### config.mk
export PLATFORM = ihp-sg13g2
export DESIGN_NAME = game_flow_ctrl_flat
export DESIGN_NICKNAME = d
export VERILOG_FILES = /design/src/rtl/game_flow_ctrl_if.sv /design/src/rtl/game_flow_ctrl.sv /design/src/flat_wrapper.sv
export SDC_FILE = /design/constraint.sdc
export NUM_CORES = 1
export LEC_CHECK = 0
export BUFFER_PORTS_ARGS = -buffer_cell sg13g2_buf_2
export CORE_AREA = 17 17 80 83
export CTS_BUF_LIST = sg13g2_buf_4 sg13g2_buf_8
export CTS_CLUSTER_SIZE = 8
export DETAILED_ROUTE_END_ITERATION = 10
export DIE_AREA = 0 0 97 100
export MAX_ROUTING_LAYER = Metal4
export PLACE_DENSITY = 0.75
export SYNTH_ARGS = -nofsm -noshare
export SYNTH_HDL_FRONTEND = slang
export SYNTH_SLANG_ARGS = --single-unit
### constraint.sdc
create_clock -name clock -period 1.3 [get_ports clock]
set_input_delay 0.065 -clock clock [delete_from_list [all_inputs] [get_ports clock]]
set_output_delay 0.065 -clock clock [all_outputs]
set_load 0.05 [all_outputs]
### src/rtl/game_flow_ctrl_if.sv
// rtl/game_flow_ctrl_if.sv - round controller signal bundle (buttons, timer feedback, orders, status)
interface game_flow_ctrl_if #(
    parameter int SCORE_W = 10
);
    logic               start_btn;
    logic               pause_btn;
    logic [7:0]         time_left;
    logic               order_done;
    logic [3:0]         order_points;
    logic               timer_go;
    logic               restart;
    logic [1:0]         game_state;
    logic [SCORE_W-1:0] score;
    logic               low_time;
    logic               game_over;

    modport master (
        output start_btn, pause_btn, time_left, order_done, order_points,
        input  timer_go, restart, game_state, score, low_time, game_over
    );

    modport slave (
        input  start_btn, pause_btn, time_left, order_done, order_points,
        output timer_go, restart, game_state, score, low_time, game_over
    );
endinterface

### src/rtl/game_flow_ctrl.sv
// rtl/game_flow_ctrl.sv - round sequencer driving the countdown timer, with saturating score
// Optional pause support compiled in with GAME_PAUSE_EN.
module game_flow_ctrl #(
    parameter int                 SCORE_W   = 10,
    parameter logic [SCORE_W-1:0] MAX_SCORE = 10'd999,
    parameter logic [7:0]         WARN_TIME = 8'd10
) (
    input  logic            clock,
    input  logic            rst_n,
    game_flow_ctrl_if.slave io
);
    typedef enum logic [1:0] {
        IDLE    = 2'd0,
        PLAYING = 2'd1,
        PAUSED  = 2'd2,
        OVER    = 2'd3
    } state_t;

    state_t             state;
    state_t             state_nx;
    logic [SCORE_W-1:0] score_q;
    logic               game_over_q;
    logic [SCORE_W:0]   score_sum;
    logic               in_round;

    always_ff @(posedge clock or negedge rst_n) begin
        if (!rst_n) begin
            state <= IDLE;
        end else begin
            state <= state_nx;
        end
    end

    always_comb begin
        state_nx = state;
        case (state)
            IDLE: begin
                if (io.start_btn) state_nx = PLAYING;
            end
            PLAYING: begin
                // Expiry wins over a simultaneous pause request.
                if (io.time_left == 8'd0) begin
                    state_nx = OVER;
                end
`ifdef GAME_PAUSE_EN
                else if (io.pause_btn) begin
                    state_nx = PAUSED;
                end
`endif
            end
            PAUSED: begin
`ifdef GAME_PAUSE_EN
                if (io.pause_btn) state_nx = PLAYING;
`else
                state_nx = IDLE;
`endif
            end
            OVER: begin
                if (io.start_btn) state_nx = IDLE;
            end
            default: state_nx = IDLE;
        endcase
    end

`ifndef GAME_PAUSE_EN
    logic unused_pause;
    assign unused_pause = io.pause_btn;
`endif

    // Sum one bit wider so the saturation compare cannot wrap.
    assign score_sum = {1'b0, score_q} + {{(SCORE_W-3){1'b0}}, io.order_points};

    always_ff @(posedge clock or negedge rst_n) begin
        if (!rst_n) begin
            score_q     <= '0;
            game_over_q <= 1'b0;
        end else begin
            game_over_q <= (state_nx == OVER) && (state != OVER);
            if (state == IDLE && io.start_btn) begin
                score_q <= '0;
            end else if (state == PLAYING && io.order_done) begin
                if (score_sum > {1'b0, MAX_SCORE}) begin
                    score_q <= MAX_SCORE;
                end else begin
                    score_q <= score_sum[SCORE_W-1:0];
                end
            end
        end
    end

`ifdef GAME_PAUSE_EN
    assign in_round = (state == PLAYING) || (state == PAUSED);
`else
    assign in_round = (state == PLAYING);
`endif

    assign io.timer_go   = (state == PLAYING);
    assign io.restart    = (state == IDLE);
    assign io.game_state = state;
    assign io.score      = score_q;
    assign io.game_over  = game_over_q;
    assign io.low_time   = in_round && (io.time_left != 8'd0) && (io.time_left <= WARN_TIME);
endmodule
### src/flat_wrapper.sv
// flat-port wrapper written by rule: the top's interface ports become plain ports
module game_flow_ctrl_flat 
#(
    parameter int                 SCORE_W   = 10,
    parameter logic [SCORE_W-1:0] MAX_SCORE = 10'd999,
    parameter logic [7:0]         WARN_TIME = 8'd10
)
  (clock, rst_n, io_start_btn, io_pause_btn, io_time_left, io_order_done, io_order_points, io_timer_go, io_restart, io_game_state, io_score, io_low_time, io_game_over);
  game_flow_ctrl_if #(.SCORE_W(SCORE_W)) io_i ();
  input  logic clock;
  input  logic rst_n;
  input wire logic [$bits(io_i.start_btn)-1:0] io_start_btn;
  input wire logic [$bits(io_i.pause_btn)-1:0] io_pause_btn;
  input wire logic [$bits(io_i.time_left)-1:0] io_time_left;
  input wire logic [$bits(io_i.order_done)-1:0] io_order_done;
  input wire logic [$bits(io_i.order_points)-1:0] io_order_points;
  output wire logic [$bits(io_i.timer_go)-1:0] io_timer_go;
  output wire logic [$bits(io_i.restart)-1:0] io_restart;
  output wire logic [$bits(io_i.game_state)-1:0] io_game_state;
  output wire logic [$bits(io_i.score)-1:0] io_score;
  output wire logic [$bits(io_i.low_time)-1:0] io_low_time;
  output wire logic [$bits(io_i.game_over)-1:0] io_game_over;
  assign io_i.start_btn = io_start_btn;
  assign io_i.pause_btn = io_pause_btn;
  assign io_i.time_left = io_time_left;
  assign io_i.order_done = io_order_done;
  assign io_i.order_points = io_order_points;
  assign io_timer_go = io_i.timer_go;
  assign io_restart = io_i.restart;
  assign io_game_state = io_i.game_state;
  assign io_score = io_i.score;
  assign io_low_time = io_i.low_time;
  assign io_game_over = io_i.game_over;
  game_flow_ctrl #(.SCORE_W(SCORE_W), .MAX_SCORE(MAX_SCORE), .WARN_TIME(WARN_TIME)) u_core (.clock(clock), .rst_n(rst_n), .io(io_i));
endmodule
==> summary.txt, run 1 <==
Status: finished, violations left
Failing checks: negative setup slack
Post-route cell area: 0.00212 mm²
Final global-route overflow total: 0
Cell taking the most area after synthesis: dfrbpq_1
Worst hold path class: primary input to register
Initial antenna violation count: 0
Drt drc: 0
First-pass GRT wire length: 5670 µm
CTS tree: built
Post-synth top cells: 14 x o21ai_1, 13 x dfrbpq_1, 13 x nand2_1, 9 x nor2_1, 9 x nor2b_1
Root Driver: buf_4
Ant. Diodes: 0
Leakage dissipation: 114 nW
Multi-input gate area: 992 µm²
Initial Utilization: 44.1%
Worst-skew pair later-pin latency: 0.17 ns
Vias after detailed routing: 987
Placeable Area: 0.00377 mm²
Tap Count: 0
WL/cell: 21.1 µm
Reg area: 646 µm²
Vias per cell: 5.91
Net count after synthesis: 134
Combinational power share: 38.0%
Pre-antenna DRT Iters: 4
CP arrival: 1.34 ns
Synth-to-Final Area Change: 27.5%
Vias in the first global route: 930
Worst setup SP type: register
Net Sw Frac: 33.4%
Share of the synthesized area in the top cell type: 38.3%
PortBufs: 31
CTS clk-pin slew, worst paths: 0.05 ns
Main flop type after synthesis: dfrbpq_1
Largest net degree at the start of global routing: 9
DP Worst Slack: 0.0295 ns
Largest stage delay on the critical path: 0.22 ns
Crit Path Class: register to register
Peak supply drop: 4.14 mV
Final net count: 185
Die X: 97 µm
Count of cell types in the netlist: 27
Post-DP HPWL: 2830 µm
DR iter-0 viols: 87
Synthesized cell area: 0.00166 mm²
Final hold viol count: 0
Num rows: 16
Seq/Total Area, Yosys: 38.3%
CP required: 1.34 ns
Highest-delay cell along the critical path: or3_2
Post-Syn Instances: 117
Fmax: 767 MHz
Clk buf depth: 2
Pwr Density: 660 mW/mm²
RSZ-0062 raised after global routing: yes
Net Sw Power: 467 µW
H-tree lvl count: 1
Post-place instance area: 0.00199 mm²
Final period demand of the worst path: 1.30 ns
Crit. End Element: register
Routed wire length: 3530 µm
Total power: 1.40 mW
Critical Path, Cell by Cell: a21o_2 -> a21o_1 -> a221oi_1 -> a221oi_1 -> a21o_2 -> or3_2 -> o21ai_1
Final Max Tran Viols: 0
Clock sinks: 13
Count leader, synth: o21ai_1
Seq pwr share: 50.1%
Synth area leaders: dfrbpq_1 38%, o21ai_1 7.6%, nand2_1 5.7%
Final period util: 100%
Clock Skews: 0.00287 ns
Max-fanout violation count: 0
GR Util All Layers: 7.42%
Synth Register Bits: 13
I/O pin cnt: 33
Setup violators final: 1
Syn avg cell area: 14.2 µm²
Max cap viols: 0
Antenna-violating nets left: 0
Slew headroom: 89.0%
Inserted Clock Buffers: 3
Final Worst Setup Slack: -0.00386 ns
Die Footprint: 0.00970 mm²
Yosys warning count: 1
CP max FO: 5
Share of layout cells above drive strength 1: 29.3%
# fillers: 217
Gp weighted congestion: 0.638
Worst slew pin tran: 0.275 ns
Die height: 100 µm
Clk network pwr share: 11.9%
Internal Dissipation: 933 µW
[layer usage]
layer / global-route usage [%] / vias up / part of all wire [%] / routed length (µm)
Metal4: 0 / 0 / 1.9 / 68
Metal3: 7.29 / 22 / 40 / 1400
Metal1: - / 531 / - / -
Metal5: - / - / 0 / 0
Metal2: 15.0 / 434 / 58 / 2060
[area by class of cell]
| cell class | count | share of cell area, % |
|---|---|---|
| Sequential cell | 13 | 30.5 |
| Timing Repair Buffer | 49 | 19.4 |
| Clock buffer | 3 | 2.05 |
| Multi-Input combinational cell | 97 | 46.8 |
| Clock inverter | 1 | 0.257 |
| Inverter | 4 | 1.03 |
[registers in the layout (all words and copies together) (netlist names)]
signal and cells:
u_core.io.game_over 1, u_core.io.game_state 2, u_core.io.score 10
[power by group through the flow]
stage          combinational, mW  sequential, mW  clock [mW]
2_1_floorplan              0.280           0.808           0
3_3_place_gp               0.501           0.709           0
3_5_place_dp               0.510           0.710           0
4_1_cts                    0.513           0.703       0.172
5_1_grt                    0.583           0.712       0.191
6_report                   0.532           0.701       0.167
[cells by family (layout without fill, tap and decap cells)]
group / Yosys count / in the layout / share of synthesized area, %
simple gates: 54 / 54 / 29.0
mux: 1 / 1 / 1.09
buf+inv: 7 / 57 / 3.60
flops: 13 / 13 / 38.3
xor+xnor: 3 / 3 / 2.62
compound gates: 39 / 39 / 25.4
[critical path: cells and delay by family (launching register included)]
family,cells,cell delay (ns)
AO/OA/AOI/OAI,6,0.77
flip-flops,1,0.19
AND/OR/NAND/NOR,1,0.22
[per-stage QoR]
step                instances  hold slack, ns  setup TNS, ns  util (%)
floorplan                 117           0.138              0         -
global placement          154           0.230              0      52.8
detailed placement        154           0.228              0      52.8
CTS                       158          0.0444              0      54.1
global route              167          0.0501         -0.421      56.2
finish                    167          0.0487       -0.00386      56.2
[worst paths after layout]
check	startpoint	endpoint	slack [ns]	cells past startpoint
worst min register to register	u_core.io.score[9]$_DFFE_PN0P_	u_core.io.score[9]$_DFFE_PN0P_	0.31	2
worst max-delay path	u_core.io.score[0]$_DFFE_PN0P_	u_core.io.score[6]$_DFFE_PN0P_	-0.004	7
worst max register to register	u_core.io.score[0]$_DFFE_PN0P_	u_core.io.score[6]$_DFFE_PN0P_	-0.004	7
max in group asynchronous	rst_n	u_core.io.score[8]$_DFFE_PN0P_	0.88	2
min in group asynchronous	rst_n	u_core.io.score[2]$_DFFE_PN0P_	0.13	1
worst min-delay path	io_start_btn	u_core.io.score[9]$_DFFE_PN0P_	0.05	2
[layout by cell type, fill, tap and decap left out]
cell       n
nand3_1    3
a21o_1     4
a221oi_1   5
buf_2     31
nand2_2    1
nor4_1     2
a21oi_2    3
xnor2_1    3
and2_1     3
and4_1     2
a22oi_1    6
dfrbpq_2   5
o21ai_1   14
a21oi_1    5
nor3_1     1
inv_1      5
mux2_1     1
buf_1     18
nand3b_1   1
or3_2      1
buf_4      3
nor2b_2    1
dfrbpq_1   8
and3_1     2
a21o_2     2
nor2_1     8
nor3_2     1
nor2b_1    8
nand2_1   13
or2_1      2
nand2b_1   4
nor2_2     1
[what timing repair did]
item                                    CTS  global route
hold buffers                              0             0
endpoints found under the setup margin    0            10
setup buffers                             0             9
gates resized for setup                   0             3
No activity file was read; power rests on OpenSTA's default activity.
==> run 2, diff against run 1 <==
--- a/config.mk
+++ b/config.mk
@@ -6,13 +6,16 @@
 export NUM_CORES = 1
 export LEC_CHECK = 0
 export BUFFER_PORTS_ARGS = -buffer_cell sg13g2_buf_2
-export CORE_AREA = 17 17 80 83
+export CELL_PAD_IN_SITES_DETAIL_PLACEMENT = 0
+export CELL_PAD_IN_SITES_GLOBAL_PLACEMENT = 1
+export CORE_MARGIN = 17
+export CORE_UTILIZATION = 40
 export CTS_BUF_LIST = sg13g2_buf_4 sg13g2_buf_8
 export CTS_CLUSTER_SIZE = 8
 export DETAILED_ROUTE_END_ITERATION = 10
-export DIE_AREA = 0 0 97 100
 export MAX_ROUTING_LAYER = Metal4
-export PLACE_DENSITY = 0.75
+export PLACE_DENSITY = 0.89
+export REMOVE_ABC_BUFFERS = 1
 export SYNTH_ARGS = -nofsm -noshare
 export SYNTH_HDL_FRONTEND = slang
 export SYNTH_SLANG_ARGS = --single-unit
==> run 2 against run 1 <==
  * The run now ends clean
  * Combinational power about the same
  * Critical endpoint is now u_core.io.score[3]$_DFFE_PN0P_
  * Count of clock-buffer cells in the layout stayed put
  * Power is 0.70% lower
  * Largest cell class unchanged
  * Cell area down 2.1%
  * Core utilization shrank 2.4 points
  * Sequential cell count unchanged
==> summary.txt, run 2 (synthesized netlist as in run 1, its figures left out) <==
Max-fanout violation count: 0 (unchanged)
Worst Setup SP: u_core.io.score[1]$_DFFE_PN0P_
Antenna-violating nets left: 0 (unchanged)
Post-route insts no fill: 165 (-1.2%)
Vias after detailed routing: 985 (-0.20%)
Vias per cell: 5.97 (+1.0%)
Final period demand of the worst path: 1.25 ns (-0.0535 ns)
Placeable Area: 0.00386 mm² (+2.3%)
Clock Skews: 0.000993 ns (-0.00187 ns)
Routed wire length: 3490 µm (-0.91%)
Final hold viol count: 0 (unchanged)
CTS tree: built
DP Cell Count: 154 (unchanged)
First-pass GRT wire length: 5570 µm (-1.9%)
Post-place instance area: 0.00197 mm² (-1.0%)
Post-DP HPWL: 2760 µm (-2.4%)
Peak supply drop: 3.56 mV (-14%)
CP required: 1.35 ns (about the same)
GR Util All Layers: 7.28% (-0.14 points)
Setup violators final: 0 (-1)
Leading cell types in the layout, fill and taps excluded: 31 x buf_2, 16 x buf_1, 14 x o21ai_1
Gp weighted congestion: 0.692 (+8.5%)
Initial antenna violation count: 0 (unchanged)
Drt drc: 0 (unchanged)
Tap Count: 0 (unchanged)
Die Footprint: 0.00970 mm² (about the same)
Worst setup SP type: register
Final period util: 96.2% (-4.1 points)
DR iter-0 viols: 69 (-21%)
Initial Utilization: 43.1% (-0.99 points)
Largest net degree at the start of global routing: 9 (unchanged)
Leakage dissipation: 120 nW (+4.8%)
FF-to-FF Start: u_core.io.score[1]$_DFFE_PN0P_
Worst-skew pair later-pin latency: 0.17 ns (about the same)
Num rows: 16 (unchanged)
Vias in the first global route: 1,000 (+7.5%)
Final Max Tran Viols: 0 (unchanged)
Final net count: 183 (-1.1%)
Worst slew pin tran: 0.263 ns (-0.0126 ns)
Status: finished clean
Slew headroom: 89.5% (+0.50 points)
Synth-to-Final Area Change: 24.9%
Clock sinks: 13 (unchanged)
CP max FO: 4 (-1)
Share of layout cells above drive strength 1: 25.5% (-3.9 points)
Inserted Clock Buffers: 3 (unchanged)
Ant. Diodes: 0 (unchanged)
Die height: 98.5 µm (-1.5%)
CTS clk-pin slew, worst paths: 0.05 ns (about the same)
Hold-fix buffers, CTS: 0 (unchanged)
Worst hold path class: primary input to register
Max reg flops: 10 (unchanged)
H-tree lvl count: 1 (unchanged)
Pwr Density: 669 mW/mm² (+1.4%)
Most common cell after layout, fill and taps aside: buf_2
Crit. End Element: register
Pre-antenna DRT Iters: 4 (unchanged)
I/O pin cnt: 33 (unchanged)
WL/cell: 21.2 µm (+0.29%)
CP arrival: 1.31 ns (-0.03 ns)
Hold path start: io_start_btn
Final global-route overflow total: 0 (unchanged)
Die X: 98.5 µm (+1.5%)
RSZ-0062 raised after global routing: yes
Root Driver: buf_4
Fmax: 800 MHz (+4.3%)
Post-route cell area: 0.00208 mm² (-2.1%)
Max cap viols: 0 (unchanged)
Crit Path Class: register to register
Clk buf depth: 2 (unchanged)
PortBufs: 31 (unchanged)
## run 2: layer usage
| metal | routed length, µm | vias to the layer above | global-route usage (%) |
|---|---|---|---|
| Metal5 | 0 | - | - |
| Metal4 | 104 | 0 | 0 |
| Metal3 | 1620 | 25 | 8.74 |
| Metal2 | 1770 | 431 | 12.6 |
| Metal1 | - | 529 | - |
## run 2: what timing repair did
item,4_1_cts,5_1_grt
resized for setup,0,3
setup buffers,0,7
endpoints found under the setup margin,0,10
## run 2: worst paths after layout
kind                                                          end  cells past startpoint  slack [ns]
worst min register to register     u_core.io.score[9]$_DFFE_PN0P_                      2        0.32
worst max register to register     u_core.io.score[3]$_DFFE_PN0P_                      8        0.05
worst max-delay path               u_core.io.score[3]$_DFFE_PN0P_                      8        0.05
worst min-delay path               u_core.io.score[9]$_DFFE_PN0P_                      2        0.05
max in group asynchronous       u_core.io.game_state[0]$_DFF_PN0_                      2        0.90
min in group asynchronous       u_core.io.game_state[1]$_DFF_PN0_                      1        0.13
## run 2: power breakdown
group / internal [mW] / switching [mW] / total, mW
clock: 0.0874 / 0.0818 / 0.169
sequential: 0.639 / 0.0522 / 0.692
combinational: 0.196 / 0.333 / 0.529
## run 2: cell type report
type                    count  area [µm²]
clock buffers               3        43.5
clock inverters             1        5.44
fillers                   235        1780
inverters                   4        21.8
multi-input cells          97         967
flip-flops and latches     13         642
repair buffers             47         397
## run 2: worst max-delay path, stage by stage, from the launching register on
cell	delay [ns]
dfrbpq_2	0.20
a21o_2	0.14
a21o_1	0.12
a221oi_1	0.16
a221oi_1	0.07
a21o_2	0.18
buf_1	0.08
a221oi_1	0.13
o21ai_1	0.06
## run 2: per-stage QoR
stage / setup slack, ns / util [%] / setup TNS (ns) / power, mW / hold slack, ns
after global routing: -0.0412 / 53.8 / -0.150 / 1.48 / 0.0579
final: 0.0497 / 53.8 / 0 / 1.39 / 0.0474
after floorplan: -0.269 / - / -1.69 / 1.05 / 0.138
after global placement: 0.0586 / 51.1 / 0 / 1.20 / 0.229
after detailed placement: 0.0457 / 51.1 / 0 / 1.21 / 0.232
after CTS: 0.0157 / 52.3 / 0 / 1.38 / 0.0471
